This run uses the ASAP7 PDK with modified .lib files. The gates' delay, capacitance and power values were changed, so the results differ from those of the original ASAP7. The other PDK files (.lef, .gds, wire RC) are unchanged.

[src/rtl/seq_pattern_gen.sv]
// Bit-serial pattern transmitter: accepts {pattern, repeat, gap} over a
// valid/ready handshake and sends the pattern MSB-first on dout, one bit per
// clock, repeated with an optional idle gap between repetitions.
// All outputs are decoded from registered state, so no input reaches an
// output combinationally.
module seq_pattern_gen #(
  parameter int PAT_W = 4,
  parameter int CNT_W = 8,
  parameter int GAP_W = 4
) (
  input  logic             clk,
  input  logic             rst,
  input  logic             cfg_valid,
  output logic             cfg_ready,
  input  logic [PAT_W-1:0] cfg_pattern,
  input  logic [CNT_W-1:0] cfg_repeat,
  input  logic [GAP_W-1:0] cfg_gap,
  input  logic             abort,
  output logic             dout,
  output logic             dout_valid,
  output logic             busy,
  output logic             done
);

  localparam int IDX_W = (PAT_W > 1) ? $clog2(PAT_W) : 1;
  localparam logic [IDX_W-1:0] IDX_LAST = IDX_W'(PAT_W - 1);

  typedef enum logic [1:0] {
    IDLE  = 2'd0,
    SHIFT = 2'd1,
    GAP   = 2'd2,
    DONE  = 2'd3
  } state_t;

  state_t           state_reg,    state_next;
  logic [PAT_W-1:0] sreg_reg,     sreg_next;
  logic [PAT_W-1:0] pat_hold_reg, pat_hold_next;
  logic [CNT_W-1:0] rep_cnt_reg,  rep_cnt_next;
  logic [GAP_W-1:0] gap_len_reg,  gap_len_next;
  logic [GAP_W-1:0] gap_cnt_reg,  gap_cnt_next;
  logic [IDX_W-1:0] bit_idx_reg,  bit_idx_next;

  // State and datapath registers; reset returns everything to idle/zero.
  always_ff @(posedge clk) begin
    if (rst) begin
      state_reg    <= IDLE;
      sreg_reg     <= '0;
      pat_hold_reg <= '0;
      rep_cnt_reg  <= '0;
      gap_len_reg  <= '0;
      gap_cnt_reg  <= '0;
      bit_idx_reg  <= '0;
    end else begin
      state_reg    <= state_next;
      sreg_reg     <= sreg_next;
      pat_hold_reg <= pat_hold_next;
      rep_cnt_reg  <= rep_cnt_next;
      gap_len_reg  <= gap_len_next;
      gap_cnt_reg  <= gap_cnt_next;
      bit_idx_reg  <= bit_idx_next;
    end
  end

  // Next-state and datapath sequencing; abort outranks normal sequencing.
  always_comb begin
    state_next    = state_reg;
    sreg_next     = sreg_reg;
    pat_hold_next = pat_hold_reg;
    rep_cnt_next  = rep_cnt_reg;
    gap_len_next  = gap_len_reg;
    gap_cnt_next  = gap_cnt_reg;
    bit_idx_next  = bit_idx_reg;

    unique case (state_reg)
      IDLE: begin
        // cfg_ready is 1 here, so cfg_valid alone completes the handshake.
        if (cfg_valid) begin
          sreg_next     = cfg_pattern;
          pat_hold_next = cfg_pattern;
          rep_cnt_next  = cfg_repeat;
          gap_len_next  = cfg_gap;
          bit_idx_next  = IDX_LAST;
          state_next    = (cfg_repeat == '0) ? DONE : SHIFT;
        end
      end

      SHIFT: begin
        if (abort) begin
          state_next = IDLE;
        end else begin
          sreg_next    = {sreg_reg[PAT_W-2:0], 1'b0};
          bit_idx_next = bit_idx_reg - IDX_W'(1);
          if (bit_idx_reg == '0) begin
            rep_cnt_next = rep_cnt_reg - CNT_W'(1);
            if (rep_cnt_reg == CNT_W'(1)) begin
              state_next = DONE;
            end else if (gap_len_reg == '0) begin
              // Back-to-back repetition: reload without a bubble.
              sreg_next    = pat_hold_reg;
              bit_idx_next = IDX_LAST;
            end else begin
              gap_cnt_next = gap_len_reg;
              state_next   = GAP;
            end
          end
        end
      end

      GAP: begin
        if (abort) begin
          state_next = IDLE;
        end else begin
          gap_cnt_next = gap_cnt_reg - GAP_W'(1);
          if (gap_cnt_reg == GAP_W'(1)) begin
            sreg_next    = pat_hold_reg;
            bit_idx_next = IDX_LAST;
            state_next   = SHIFT;
          end
        end
      end

      DONE: begin
        state_next = IDLE;
      end

      default: begin
        state_next = IDLE;
      end
    endcase
  end

  // Moore output decode from the registered state and shift register.
  always_comb begin
    cfg_ready  = (state_reg == IDLE);
    dout_valid = (state_reg == SHIFT);
    dout       = (state_reg == SHIFT) ? sreg_reg[PAT_W-1] : 1'b0;
    busy       = (state_reg == SHIFT) || (state_reg == GAP);
    done       = (state_reg == DONE);
  end

endmodule

[config.mk]
export PLATFORM = asap7
export DESIGN_NAME = seq_pattern_gen
export DESIGN_NICKNAME = d
export VERILOG_FILES = /design/src/rtl/seq_pattern_gen.sv
export SDC_FILE = /design/constraint.sdc
export NUM_CORES = 1
export LEC_CHECK = 0
export BUFFER_PORTS_ARGS = -buffer_cell BUFx2_ASAP7_75t_R
export CORE_MARGIN = 0.5
export CORE_UTILIZATION = 25
export CORNER = TC
export CTS_CLUSTER_DIAMETER = 20
export CTS_CLUSTER_SIZE = 40
export DETAILED_ROUTE_END_ITERATION = 12
export SLEW_MARGIN = 5
export SYNTH_ARGS = -nofsm -noshare
export SYNTH_HDL_FRONTEND = slang
export SYNTH_SLANG_ARGS = --single-unit
export TC_NLDM_LIB_FILES = /design/modified/asap7sc7p5t_AO_RVT_TT_nldm_211120.lib /design/modified/asap7sc7p5t_INVBUF_RVT_TT_nldm_220122.lib /design/modified/asap7sc7p5t_OA_RVT_TT_nldm_211120.lib /design/modified/asap7sc7p5t_SIMPLE_RVT_TT_nldm_211120.lib /design/modified/asap7sc7p5t_SEQ_RVT_TT_nldm_220123.lib
[constraint.sdc]
# times in ps, capacitances in fF
create_clock -name clk -period 440 [get_ports clk]
set_clock_uncertainty 10 [all_clocks]
set_input_delay 44 -clock clk [delete_from_list [all_inputs] [get_ports clk]]
set_output_delay 44 -clock clk [all_outputs]
set_load 2 [all_outputs]
[asap7_excerpts/config.mk]
# Excerpt of asap7/config.mk
# A value set with ?= is a default, which the design's own settings replace.
export DONT_USE_CELLS          = *x1p*_ASAP7* *xp*_ASAP7*
export DONT_USE_CELLS          += SDF* ICG*
export IO_PLACER_H             ?= M4
export IO_PLACER_V             ?= M5
export PLACE_DENSITY ?= 0.60
export MIN_ROUTING_LAYER       ?= M2
export MIN_CLK_ROUTING_LAYER   ?= M4
export MAX_ROUTING_LAYER       ?= M7
[asap7_excerpts/tech.lef]
# Excerpt of asap7/lef/asap7_tech_1x_201209.lef
LAYER M1
  TYPE ROUTING ;
  DIRECTION VERTICAL ;
  PITCH 0.036 ;
  WIDTH 0.018 ;
END M1
LAYER M2
  TYPE ROUTING ;
  DIRECTION HORIZONTAL ;
  WIDTH 0.018 ;
  PITCH 0.045 0.036 ;
END M2
LAYER M3
  TYPE ROUTING ;
  DIRECTION VERTICAL ;
  PITCH 0.036 ;
  WIDTH 0.018 ;
END M3
LAYER M4
  TYPE ROUTING ;
  DIRECTION HORIZONTAL ;
  PITCH 0.048 ;
  WIDTH 0.024 ;
END M4
LAYER M5
  TYPE ROUTING ;
  DIRECTION VERTICAL ;
  PITCH 0.048 ;
  WIDTH 0.024 ;
END M5
LAYER M6
  TYPE ROUTING ;
  DIRECTION HORIZONTAL ;
  PITCH 0.064 ;
  WIDTH 0.032 ;
END M6
LAYER M7
  TYPE ROUTING ;
  DIRECTION VERTICAL ;
  PITCH 0.064 ;
  WIDTH 0.032 ;
  TYPE ROUTING ;
  DIRECTION VERTICAL ;
END M7
# Excerpt of asap7/lef/asap7sc7p5t_28_R_1x_220121a.lef
SITE asap7sc7p5t
  CLASS CORE ;
  SIZE 0.054 BY 0.270 ;
END asap7sc7p5t
[asap7_excerpts/setRC.tcl]
# Excerpt of asap7/setRC.tcl
# Resistance in kohm and capacitance in fF, per um of wire. Final timing uses extracted values instead.
set_layer_rc -layer M2 -resistance 4.62311E-02 -capacitance 1.84542E-01
set_layer_rc -layer M3 -resistance 3.63251E-02 -capacitance 1.53955E-01
set_layer_rc -layer M4 -resistance 2.03083E-02 -capacitance 1.89434E-01
set_layer_rc -layer M5 -resistance 1.93005E-02 -capacitance 1.71593E-01
set_layer_rc -layer M6 -resistance 1.18619E-02 -capacitance 1.76146E-01
set_layer_rc -layer M7 -resistance 1.25311E-02 -capacitance 1.47030E-01
set_wire_rc -signal -resistance 3.23151E-02 -capacitance 1.73323E-01
set_wire_rc -clock -resistance 5.13971E-02 -capacitance 1.44549E-01
[asap7_excerpts/modified/cells.lib]
/* modified .lib (not the original values) */
/* Excerpt of the modified library that the flow read. Cells: for some kinds of gate, the type with
   the most total area after synthesis of run 1. Some cells of the worst setup path after layout of
   run 1 are included. Some of that path's arcs have their delay table, with only the index points
   near the path's slews and loads. Of an arc's conditions, only those that set its delay on the
   path are kept. The other tables are samples, cut to their first index points. Units and nominal
   conditions, the same in each file, are given once. Everything else is left out. */
/* /design/modified/asap7sc7p5t_AO_RVT_TT_nldm_211120.lib (modified) */
library (asap7sc7p5t_AO_RVT_TT_nldm_211120) {
  delay_model : table_lookup;
  capacitive_load_unit (1,ff);
  leakage_power_unit : "1pW";
  time_unit : "1ps";
  voltage_unit : "1V";
  input_threshold_pct_fall : 50;
  input_threshold_pct_rise : 50;
  nom_voltage : 0.7;
  output_threshold_pct_fall : 50;
  output_threshold_pct_rise : 50;
  slew_lower_threshold_pct_fall : 10;
  slew_lower_threshold_pct_rise : 10;
  slew_upper_threshold_pct_fall : 90;
  slew_upper_threshold_pct_rise : 90;
  lu_table_template (delay_template_7x7_x1) {
    variable_1 : input_net_transition;
    variable_2 : total_output_net_capacitance;
  }
  cell (AO21x1_ASAP7_75t_R) {
    area : 0.08748;
    leakage_power () {
      value : 78.8665;
    }
    pin (Y) {
      direction : output;
      function : "(A1 * A2) + (B)";
      max_capacitance : 46.08;
      timing () {
        related_pin : "A1";
        timing_sense : positive_unate;
        timing_type : combinational;
        cell_rise (delay_template_7x7_x1) {
          index_1 ("5, 10, 20");
          index_2 ("0.72, 1.44, 2.88");
          values ( \
            "18.8479, 22.5473, 29.2694", \
            "20.1003, 23.7979, 30.5138", \
            "22.4008, 26.1023, 32.8319" \
          );
        }
      }
    }
    pin (A1) {
      direction : input;
      capacitance : 0.522663;
      rise_capacitance : 0.522663;
      fall_capacitance : 0.51463;
    }
    pin (A2) {
      direction : input;
      capacitance : 0.535819;
      rise_capacitance : 0.535819;
      fall_capacitance : 0.535433;
    }
    pin (B) {
      direction : input;
      capacitance : 0.536493;
      rise_capacitance : 0.530639;
      fall_capacitance : 0.536493;
    }
  }
}
/* /design/modified/asap7sc7p5t_INVBUF_RVT_TT_nldm_220122.lib (modified) */
library (asap7sc7p5t_INVBUF_RVT_TT_nldm_211120) {
  lu_table_template (delay_template_7x7_x1) {
    variable_1 : input_net_transition;
    variable_2 : total_output_net_capacitance;
  }
  cell (BUFx2_ASAP7_75t_R) {
    area : 0.0729;
    leakage_power () {
      value : 81.8556;
    }
    pin (Y) {
      direction : output;
      function : "A";
      max_capacitance : 92.16;
      timing () {
        related_pin : "A";
        timing_sense : positive_unate;
        timing_type : combinational;
        cell_rise (delay_template_7x7_x1) {
          index_1 ("20, 40");
          index_2 ("1.44, 2.88");
          values ( \
            "26.8713, 30.8731", \
            "33.4312, 37.5584" \
          );
        }
      }
    }
    pin (A) {
      direction : input;
      capacitance : 0.667849;
      rise_capacitance : 0.667849;
      fall_capacitance : 0.667787;
    }
  }
  cell (INVx1_ASAP7_75t_R) {
    area : 0.04374;
    leakage_power () {
      value : 55.7631;
    }
    pin (Y) {
      direction : output;
      function : "!A";
      max_capacitance : 46.08;
      timing () {
        related_pin : "A";
        timing_sense : negative_unate;
        timing_type : combinational;
        cell_rise (delay_template_7x7_x1) {
          index_1 ("40, 80, 160");
          index_2 ("0.72, 1.44");
          values ( \
            "22.1228, 29.185", \
            "29.7282, 39.6539", \
            "40.2769, 54.0096" \
          );
        }
      }
    }
    pin (A) {
      direction : input;
      capacitance : 0.588932;
      rise_capacitance : 0.588932;
      fall_capacitance : 0.588665;
    }
  }
}
/* /design/modified/asap7sc7p5t_OA_RVT_TT_nldm_211120.lib (modified) */
library (asap7sc7p5t_OA_RVT_TT_nldm_211120) {
  lu_table_template (delay_template_7x7_x1) {
    variable_1 : input_net_transition;
    variable_2 : total_output_net_capacitance;
  }
  power_lut_template (power_template_7x7_x1) {
    variable_1 : input_transition_time;
    variable_2 : total_output_net_capacitance;
  }
  cell (OA211x2_ASAP7_75t_R) {
    area : 0.11664;
    leakage_power () {
      value : 155.277;
    }
    pin (Y) {
      direction : output;
      function : "(A1 * B * C) + (A2 * B * C)";
      max_capacitance : 92.16;
      timing () {
        related_pin : "A1";
        timing_sense : positive_unate;
        timing_type : combinational;
        cell_rise (delay_template_7x7_x1) {
          index_1 ("5, 10");
          index_2 ("1.44, 2.88");
          values ( \
            "32.0405, 37.1396", \
            "33.7566, 38.8621" \
          );
        }
      }
      internal_power () {
        related_pin : "C";
        when : "(!A1 * A2 * B)";
        rise_power (power_template_7x7_x1) {
          index_1 ("5, 10, 20");
          index_2 ("1.44, 2.88, 5.76");
          values ( \
            "0.229888, 0.237439, 0.247087", \
            "0.22748, 0.235202, 0.245512", \
            "0.225766, 0.232895, 0.242585" \
          );
        }
      }
    }
    pin (A1) {
      direction : input;
      capacitance : 0.512497;
      rise_capacitance : 0.507279;
      fall_capacitance : 0.512497;
    }
    pin (A2) {
      direction : input;
      capacitance : 0.542753;
      rise_capacitance : 0.542484;
      fall_capacitance : 0.542753;
    }
    pin (B) {
      direction : input;
      capacitance : 0.413503;
      rise_capacitance : 0.413503;
      fall_capacitance : 0.406926;
    }
    pin (C) {
      direction : input;
      capacitance : 0.424677;
      rise_capacitance : 0.424677;
      fall_capacitance : 0.415649;
    }
  }
}
/* /design/modified/asap7sc7p5t_SIMPLE_RVT_TT_nldm_211120.lib (modified) */
library (asap7sc7p5t_SIMPLE_RVT_TT_nldm_211120) {
  lu_table_template (delay_template_7x7_x1) {
    variable_1 : input_net_transition;
    variable_2 : total_output_net_capacitance;
  }
  power_lut_template (power_template_7x7_x1) {
    variable_1 : input_transition_time;
    variable_2 : total_output_net_capacitance;
  }
  cell (AND2x2_ASAP7_75t_R) {
    area : 0.08748;
    leakage_power () {
      value : 106.348;
    }
    pin (Y) {
      direction : output;
      function : "(A * B)";
      max_capacitance : 92.16;
      timing () {
        related_pin : "A";
        timing_sense : positive_unate;
        timing_type : combinational;
        cell_rise (delay_template_7x7_x1) {
          index_1 ("5, 10");
          index_2 ("1.44, 2.88");
          values ( \
            "22.3686, 26.4934", \
            "23.763, 27.8753" \
          );
        }
      }
    }
    pin (A) {
      direction : input;
      capacitance : 0.44466;
      rise_capacitance : 0.44466;
      fall_capacitance : 0.432495;
    }
    pin (B) {
      direction : input;
      capacitance : 0.484216;
      rise_capacitance : 0.483943;
      fall_capacitance : 0.484216;
    }
  }
  cell (NAND2x1_ASAP7_75t_R) {
    area : 0.08748;
    leakage_power () {
      value : 83.9367;
    }
    pin (Y) {
      direction : output;
      function : "(!A) + (!B)";
      max_capacitance : 46.08;
      timing () {
        related_pin : "A";
        timing_sense : negative_unate;
        timing_type : combinational;
        cell_rise (delay_template_7x7_x1) {
          index_1 ("5, 10");
          index_2 ("0.72, 1.44, 2.88");
          values ( \
            "12.245, 15.7427, 22.5649", \
            "14.2691, 17.8817, 24.6811" \
          );
        }
      }
      internal_power () {
        related_pin : "B";
        rise_power (power_template_7x7_x1) {
          index_1 ("5, 10");
          index_2 ("0.72, 1.44, 2.88");
          values ( \
            "0.224918, 0.233865, 0.241112", \
            "0.21607, 0.22308, 0.231188" \
          );
        }
      }
    }
    pin (A) {
      direction : input;
      capacitance : 1.23773;
      rise_capacitance : 1.23773;
      fall_capacitance : 1.19246;
    }
    pin (B) {
      direction : input;
      capacitance : 1.23791;
      rise_capacitance : 1.23605;
      fall_capacitance : 1.23791;
    }
  }
  cell (NOR2x1_ASAP7_75t_R) {
    area : 0.08748;
    leakage_power () {
      value : 53.3408;
    }
    pin (Y) {
      direction : output;
      function : "(!A * !B)";
      max_capacitance : 46.08;
      timing () {
        related_pin : "A";
        timing_sense : negative_unate;
        timing_type : combinational;
        cell_rise (delay_template_7x7_x1) {
          index_1 ("5, 10");
          index_2 ("0.72, 1.44");
          values ( \
            "12.3449, 16.0767", \
            "14.3448, 18.1061" \
          );
        }
      }
    }
    pin (A) {
      direction : input;
      capacitance : 0.971319;
      rise_capacitance : 0.934831;
      fall_capacitance : 0.971319;
    }
    pin (B) {
      direction : input;
      capacitance : 0.986665;
      rise_capacitance : 0.986665;
      fall_capacitance : 0.984269;
    }
  }
  cell (OR3x1_ASAP7_75t_R) {
    area : 0.08748;
    leakage_power () {
      value : 101.75;
    }
    pin (Y) {
      direction : output;
      function : "(A) + (B) + (C)";
      max_capacitance : 46.08;
      timing () {
        related_pin : "A";
        timing_sense : positive_unate;
        timing_type : combinational;
        cell_rise (delay_template_7x7_x1) {
          index_1 ("5, 10, 20");
          index_2 ("0.72, 1.44, 2.88");
          values ( \
            "22.0858, 27.1659, 36.82", \
            "24.8675, 29.9379, 39.6073", \
            "29.64, 34.7227, 44.4027" \
          );
        }
      }
    }
    pin (A) {
      direction : input;
      capacitance : 0.603339;
      rise_capacitance : 0.603339;
      fall_capacitance : 0.6012;
    }
    pin (B) {
      direction : input;
      capacitance : 0.564123;
      rise_capacitance : 0.552578;
      fall_capacitance : 0.564123;
    }
    pin (C) {
      direction : input;
      capacitance : 0.564415;
      rise_capacitance : 0.551792;
      fall_capacitance : 0.564415;
    }
  }
  cell (XNOR2x2_ASAP7_75t_R) {
    area : 0.16038;
    leakage_power () {
      value : 300.402;
    }
    pin (Y) {
      direction : output;
      function : "(A * B) + (!A * !B)";
      max_capacitance : 92.16;
      timing () {
        related_pin : "A";
        timing_sense : negative_unate;
        timing_type : combinational;
        when : "!B";
        cell_fall (delay_template_7x7_x1) {
          index_1 ("20, 40, 80");
          index_2 ("5.76, 11.52, 23.04");
          values ( \
            "78.8558, 95.6937, 127.098", \
            "86.5203, 103.335, 134.751", \
            "97.1754, 113.999, 145.41" \
          );
        }
      }
    }
    pin (A) {
      direction : input;
      capacitance : 1.21582;
      rise_capacitance : 1.21049;
      fall_capacitance : 1.21582;
    }
    pin (B) {
      direction : input;
      capacitance : 1.17544;
      rise_capacitance : 1.17544;
      fall_capacitance : 1.04471;
    }
  }
}
/* /design/modified/asap7sc7p5t_SEQ_RVT_TT_nldm_220123.lib (modified) */
library (asap7sc7p5t_SEQ_RVT_TT_nldm_220123) {
  lu_table_template (delay_template_7x7) {
    variable_1 : input_net_transition;
    variable_2 : total_output_net_capacitance;
  }
  power_lut_template (passive_power_template_7x1) {
    variable_1 : input_transition_time;
  }
  cell (DFFHQNx1_ASAP7_75t_R) {
    area : 0.2916;
    leakage_power () {
      value : 222.845;
    }
    pin (QN) {
      direction : output;
      function : "IQN";
      max_capacitance : 46.08;
      timing () {
        related_pin : "CLK";
        timing_sense : non_unate;
        timing_type : rising_edge;
        cell_rise (delay_template_7x7) {
          index_1 ("40, 80");
          index_2 ("2.88, 5.76, 11.52");
          values ( \
            "93.9277, 111.753, 143.442", \
            "103.888, 121.719, 153.401" \
          );
        }
      }
    }
    pin (CLK) {
      direction : input;
      capacitance : 0.422515;
      rise_capacitance : 0.422276;
      fall_capacitance : 0.422515;
      internal_power () {
        when : "(!D * !QN)";
        fall_power (passive_power_template_7x1) {
          index_1 ("5, 10");
          values ( \
            "0.470546, 0.467732" \
          );
        }
      }
    }
    pin (D) {
      direction : input;
      capacitance : 0.497352;
      rise_capacitance : 0.497352;
      fall_capacitance : 0.494578;
    }
    ff (IQN,IQNN) {
      clocked_on : "CLK";
      next_state : "!D";
    }
  }
}
Results with the modified .lib:
Use of the excerpt's cells after synthesis of run 1
instances and area
  cell type         count  area of all instances (µm²)
  DFFHQNx1          28     8.165
  NAND2x1           25     2.187
  OA211x2           18     2.100
  AO21x1            19     1.662
  OR3x1             11     0.962
  BUFx2             11     0.802
  INVx1             17     0.744
  AND2x2            8      0.700
  NOR2x1            7      0.612
  XNOR2x2           1      0.160
  other types (20)  63     7.552
  total             208    25.646

Worst setup path after layout of run 1, arc by arc
Extracted parasitics: loads include the wires, and delays are computed at the effective capacitance, not at the whole load.

start of the path
  path kind = reg-to-output
  clock arrival at the launching flip-flop = 64.7 ps

arcs
  cell type  timing arc  edge in and out  wire delay to the input (ps)  slew at the input (ps)  fanout  load (fF)  arc delay (ps)  output arrival (ps)
  DFFHQNx1   CLK -> QN   rise -> rise     0.0                           55.3                    5       4.39       107.0           171.7
  BUFx3      A -> Y      rise -> rise     0.2                           68.5                    14      11.24      53.3            225.2
  XNOR2x2    A -> Y      rise -> fall     1.2                           48.5                    5       5.87       88.2            314.7
  INVx1      A -> Y      fall -> rise     0.9                           46.3                    1       0.73       23.4            338.9
  BUFx2      A -> Y      rise -> rise     0.1                           25.7                    1       2.11       30.5            369.5

at the end point
  data arrival time = 369.6 ps
  data required time = 386.0 ps
  setup slack = 16.4 ps

Results with the modified .lib:
==> results of run 1 <==
==> cells in the final DEF (no fill, tap or decap), types with 3 or more instances in the layout <==
cell,instances
BUFx2,38
DFFHQNx1,28
NAND2x1,25
AO21x1,19
OA211x2,18
INVx1,17
OR3x1,11
AND2x2,8
NOR2x1,7
OAI21x1,6
AO32x1,5
AND3x1,5
AOI221x1,5
AOI21x1,5
OR2x2,5
OA21x2,5
BUFx3,5
AND4x1,4
OR4x1,4
OAI22x1,3
OR5x1,3
==> cells by family after synthesis <==
group	Yosys count	share of synthesized area
simple gates	76	0.272
compound gates	70	0.323
xor+xnor	1	0.00625
flops	28	0.318
buf+inv	33	0.0796
==> Yosys cell counts (5+ instances only) <==
library cell / n / area (µm²)
BUFx2: 11 / 0.802
OR3x1: 11 / 0.962
AND2x2: 8 / 0.700
OA211x2: 18 / 2.10
AO21x1: 19 / 1.66
OR2x2: 5 / 0.437
NOR2x1: 7 / 0.612
AOI21x1: 5 / 0.583
AO32x1: 5 / 0.583
OA21x2: 5 / 0.510
DFFHQNx1: 28 / 8.16
AND3x1: 5 / 0.437
OAI21x1: 6 / 0.700
AOI221x1: 5 / 1.02
NAND2x1: 25 / 2.19
INVx1: 17 / 0.744
==> report_power, final <==
part	switching (mW)	internal (mW)	leakage, nW
logic	0.0463	0.0501	13.4
clock network	0.0232	0.0120	0.206
registers	0.0101	0.0733	6.12
total	0.0797	0.135	19.8
==> worst max-delay path, stage by stage, from the launching register on <==
cell and delay, ps:
DFFHQNx1 107, BUFx3 53, XNOR2x2 88, INVx1 23, BUFx2 31
==> layout make-up <==
type,instances,share of cell area
clock buffer,3,0.00731
tap,74,0.0722
multi-input combinational,147,0.516
clock inverter,1,0.00244
sequential,28,0.273
inverter,19,0.0288
timing repair buffer,40,0.100
==> routing by layer <==
layer / routed length [µm] / up-vias / part of all wire
M7: 0 / - / 0
M6: 0 / 0 / 0
M5: 9 / 0 / 0.017
M3: 247 / 106 / 0.47
M4: 44 / 11 / 0.084
M1: - / 814 / -
M2: 224 / 1104 / 0.43
==> through the flow <==
| stage | hold WS (ps) | cells |
|---|---|---|
| finish | 6.11 | 312 |
| global route | 5.83 | 312 |
| CTS | 4.88 | 312 |
| detailed placement | 67.8 | 297 |
| global placement | 69.1 | 297 |
| floorplan | 50.9 | 208 |
==> path summary, 6_finish.rpt <==
path / start / end / cells past startpoint / slack [ps]
worst max-delay path: state_reg[0]$_SDFFE_PP0P_ / busy / 4 / 16
worst min-delay path: cfg_repeat[1] / rep_cnt_reg[1]$_SDFFE_PP0P_ / 4 / 6
worst max register to register: state_reg[0]$_SDFFE_PP0P_ / gap_cnt_reg[2]$_SDFFE_PP0P_ / 6 / 57
worst min register to register: sreg_reg[2]$_SDFFE_PP0P_ / sreg_reg[2]$_SDFFE_PP0P_ / 1 / 68
==> out/metrics.csv, run 1 <==
metric,value,unit
status,"finished, final reports clean",
top_usage_layer,M2,
fin_nets,259,
placed_cell_area,28.8,µm²
wire_per_inst,1.68,µm
ys.flop_type,DFFHQNx1,
vias_per_cell,6.52,
postRouteWirelength,525,µm
synth_seq_cells,28,
io_pins,25,
globalplace.congestion,0.551,
hold_viol,0,
period_share,0.963,
post_cts_resized,0,
grt_pass1_vias,2011,
clkTransAtPathRegs,55,ps
regArea,8.16,µm²
use_m2,0.133,
track_usage,0.0544,
period_minus_slack,424,ps
dr.pass1.iters,4,
largest_reg_flops,8,
yosys_warnings,1,
async_reset_ff_frac,0,
syn-mean-instance-area,0.123,µm²
drtIter0Drc,81,
synth_cells,208,
dp_hpwl,400,µm
grt_overflow,0,
use_m3,0.104,
die_y,11.1,µm
cts_buffer_depth,2,
syn_to_final_growth,16.6,%
drv_cap,0,
grt_max_degree,21,
syn-num-nets,228,
grt_util_m4,0.0196,
vias,2035,
tritoncts,built,
cts_buffers,3,
io_buffers,24,
postCtsSetupBuffers,0,
crit_path_max_fanout,14,
ys_types,30,
clock_sinks,28,
fin_ws,16.4,ps
finalInstanceArea,29.9,µm²
clockRootBuffer,BUFx2,
path_class,reg -> out,
grt_pass1_wl,896,µm
clk_latency,67,ps
cp_data_arrival_time,370,ps
drc,0,
fp.dieArea,124,µm²
coreArea,100,µm²
htreeDepth,1,
peakVddDrop,1.73,mV
powerDensity,7190,nW/µm²
row_count,37,
total_power,0.215,mW
critPathRequiredTime,386,ps
final_util,0.298,
start_util,0.256,
synth.cell_area,25.6,µm²
tightest_slew,183,ps
hold_class,in -> reg,
nFillCells,464,
relSlewSlack,0.429,
antenna_cells,0,
finalSetupTns,0,ps
cp-end-kind,output pin,
rsz0062_at_grt,false,
timing.fmax,2360,MHz
setup_viol,0,
slew_viol_final,0,
ant_nets,0,
yosysSeqAreaShare,0.318,
multiInputGateArea,15.4,µm²
drive_gt1_frac,0.361,
fp.dieW,11.1,µm
start_kind,flop,
ctsHoldBuffers,11,
pre_cts_slack,58.4,ps
p_leak,19.8,nW
No activity file was read; power rests on OpenSTA's default activity.
==> inputs of run 2 (changes only) <==
--- a/config.mk
+++ b/config.mk
@@ -5,6 +5,7 @@
 export SDC_FILE = /design/constraint.sdc
 export NUM_CORES = 1
 export LEC_CHECK = 0
+export ABC_AREA = 1
 export BUFFER_PORTS_ARGS = -buffer_cell BUFx2_ASAP7_75t_R
 export CORE_MARGIN = 0.5
 export CORE_UTILIZATION = 25
Results with the modified .lib:
==> out/metrics.csv, run 2 <==
metric,value,unit,change
crit_family,buffers and inverters,,
p_sw_frac,0.395,,+0.0247
syn-mean-instance-area,0.118,µm²,-4.5%
crit_path_max_fanout,8,,-6
start_util,0.254,,-0.00168
tightest_slew,229,ps,+46.8 ps
cpPeakStageDelay,127,ps,+20 ps
postCtsSetupBuffers,0,,unchanged
cp-end-kind,output pin,,
syn_to_final_growth,18.4,%,
globalplace.congestion,0.533,,-3.2%
drv_cap,0,,unchanged
drc,0,,unchanged
coreArea,111,µm²,+11%
htreeDepth,1,,unchanged
period_minus_slack,425,ps,+1.20 ps
whs,3.44,ps,-2.66 ps
cp_num_buf_inv,4,,+1
internal-power,0.140,mW,+3.2%
grt_util_m4,0.0139,,-0.00572
vias_per_cell,5.57,,-15%
row_count,39,,+5.4%
hold_class,in -> reg,,
grt_max_degree,17,,-19%
rsz0062_at_grt,false,,
status,"finished, final reports clean",,
start_kind,flop,,
io_pins,25,,unchanged
slowest_stage,DFFHQNx2,,
final_common_cell,BUFx2,,
use_m3,0.0975,,-0.00679
path_cells,INVx5 -> NAND2x2 -> INVx3 -> BUFx3 -> BUFx2,,
syn-num-nets,259,,+14%
top_usage_layer,M2,,
synth_seq_cells,28,,unchanged
hold_viol,0,,unchanged
drive_gt1_frac,0.338,,-0.0233
synth.area.top_cells,"DFFHQNx1, AOI21x1, NAND2x1",,
clkTransAtPathRegs,57,ps,about the same
synth_cells,239,,+15%
async_reset_ff_frac,0,,unchanged
synth.cell_area,28.2,µm²,+9.8%
p_seq_frac,0.358,,-0.030
final_cell_mix,"BUFx2, AOI21x1, INVx1",,
synth.largest_area_cell,DFFHQNx1,,
clock_power_share,0.153,,-0.010
synthTopCellsByCount,"AOI21x1, INVx1, DFFHQNx1",,
grt_pass1_wl,861,µm,-3.9%
fp.dieArea,135,µm²,+8.9%
nFillCells,527,,+14%
slew_viol_final,0,,unchanged
grt_pass1_vias,1874,,-6.8%
period_share,0.966,,+0.00273
clock_sinks,28,,unchanged
ys.flop_type,DFFHQNx1,,
p_comb_frac,0.488,,+0.040
relSlewSlack,0.283,,-0.146
clockRootBuffer,BUFx2,,
setup_viol,0,,unchanged
ys_types,27,,-10%
critPathRequiredTime,386,ps,about the same
synth_top_area_share,0.290,,-0.0284
synth_most_common_cell,AOI21x1,,
path_class,reg -> out,,
wire_per_inst,1.42,µm,-16%
antenna_cells,0,,unchanged
io_buffers,24,,unchanged
die_y,11.6,µm,+4.3%
cts_buffers,3,,unchanged
drtIter0Drc,46,,-43%
fin_nets,302,,+17%
tritoncts,built,,
peakVddDrop,1.91,mV,+10%
vias,2000,,-1.7%
cts_buffer_depth,2,,unchanged
grt_overflow,0,,unchanged
timing.fmax,2350,MHz,-0.28%
dr.pass1.iters,2,,-2
dp_hpwl,399,µm,about the same
powerDensity,6930,nW/µm²,-3.7%
largest_reg_flops,8,,unchanged
yosys_warnings,1,,unchanged
postRouteWirelength,508,µm,-3.2%
p_switching,0.0913,mW,+15%
fp.dieW,11.6,µm,+4.3%
total_power,0.231,mW,+7.4%
p_leak,21.7,nW,+10%
use_m2,0.117,,-0.0156
ant_nets,0,,unchanged
finalSetupTns,0,ps,unchanged
yosysSeqAreaShare,0.290,,-0.0284
cp_data_arrival_time,371,ps,about the same
track_usage,0.0488,,-0.00562
clk_latency,67,ps,about the same
run 2: cell count changes after synthesis, moves of 5 or more:
cell      change
OR2x2         -5
NAND3x1       +5
OA21x2       +13
NOR2x1       +12
OR3x1        -11
AOI221x1      -5
AOI21x1      +26
BUFx2         -8
OA211x2      -17
AO32x1        -5
INVx1        +12
AND3x1        +9
run 2: path summary, 6_finish.rpt:
| check | to | from | cells after the start | slack [ps] |
|---|---|---|---|---|
| worst min-delay path | rep_cnt_reg[2]$_SDFFE_PP0P_ | cfg_repeat[2] | 4 | 3 |
| worst min register to register | bit_idx_reg[1]$_SDFFE_PP0P_ | bit_idx_reg[1]$_SDFFE_PP0P_ | 2 | 72 |
| worst max-delay path | dout_valid | state_reg[0]$_SDFFE_PP0P_ | 5 | 15 |
| worst max register to register | gap_cnt_reg[3]$_SDFFE_PP0P_ | state_reg[0]$_SDFFE_PP0P_ | 7 | 45 |
run 2: layout make-up:
type	count	area, µm²	share of cell area
Clock buffer	3	0.219	0.00656
Inverter	35	1.74	0.0520
Sequential cell	28	8.19	0.246
Timing Repair Buffer	46	3.43	0.103
Multi-Input combinational cell	168	17.4	0.523
Clock inverter	1	0.0729	0.00219
Tap cell	78	2.27	0.0682
run 2: what timing repair did:
action,in CTS,in global routing
endpoints found under the setup margin,1,1
resized for setup,1,1
endpoints found under the hold margin,9,5
hold buffers,12,5
run 2: metrics by stage:
stage	std cells	instance area, µm²	utilization	setup WS, ps
after CTS	354	33.0	0.297	7.04
after detailed placement	338	31.8	0.287	31.8
after global placement	338	31.8	0.287	33.3
final	359	33.3	0.301	15.2
after global routing	359	33.3	0.301	2.03
after floorplan	239	28.2	-	77.2
run 2: per-layer routing:
metal / share of wire / vias to the layer above / wire (µm)
M1: - / 867 / -
M2: 0.43 / 1065 / 217
M3: 0.50 / 58 / 252
M4: 0.059 / 10 / 30
M5: 0.016 / 0 / 8
M6: 0 / 0 / 0
M7: 0 / - / 0
run 2: kinds of logic after synthesis:
logic type             after synthesis  synth area share
AO/OA/AOI/OAI                       84             0.321
AND/OR/NAND/NOR                     81             0.281
buffers and inverters               43            0.0911
flip-flops                          28             0.290
XOR/XNOR                             3            0.0171
run 2: worst reg2reg max path, stage by stage, from the launching register on:
cell and delay [ps]:
DFFHQNx2 122, INVx5 30, NAND2x2 31, INVx3 42
NAND2x2 34, AND3x1 69, AOI21x1 23, AOI211x1 18
run 2: power by group through the flow:
stage | clock (mW) | sequential [mW] | combinational (mW)
final | 0.0354 | 0.0827 | 0.113
after detailed placement | 0 | 0.0856 | 0.110
after floorplan | 0 | 0.0846 | 0.0969
after global routing | 0.0379 | 0.0836 | 0.119
after CTS | 0.0360 | 0.0829 | 0.113
after global placement | 0 | 0.0855 | 0.110
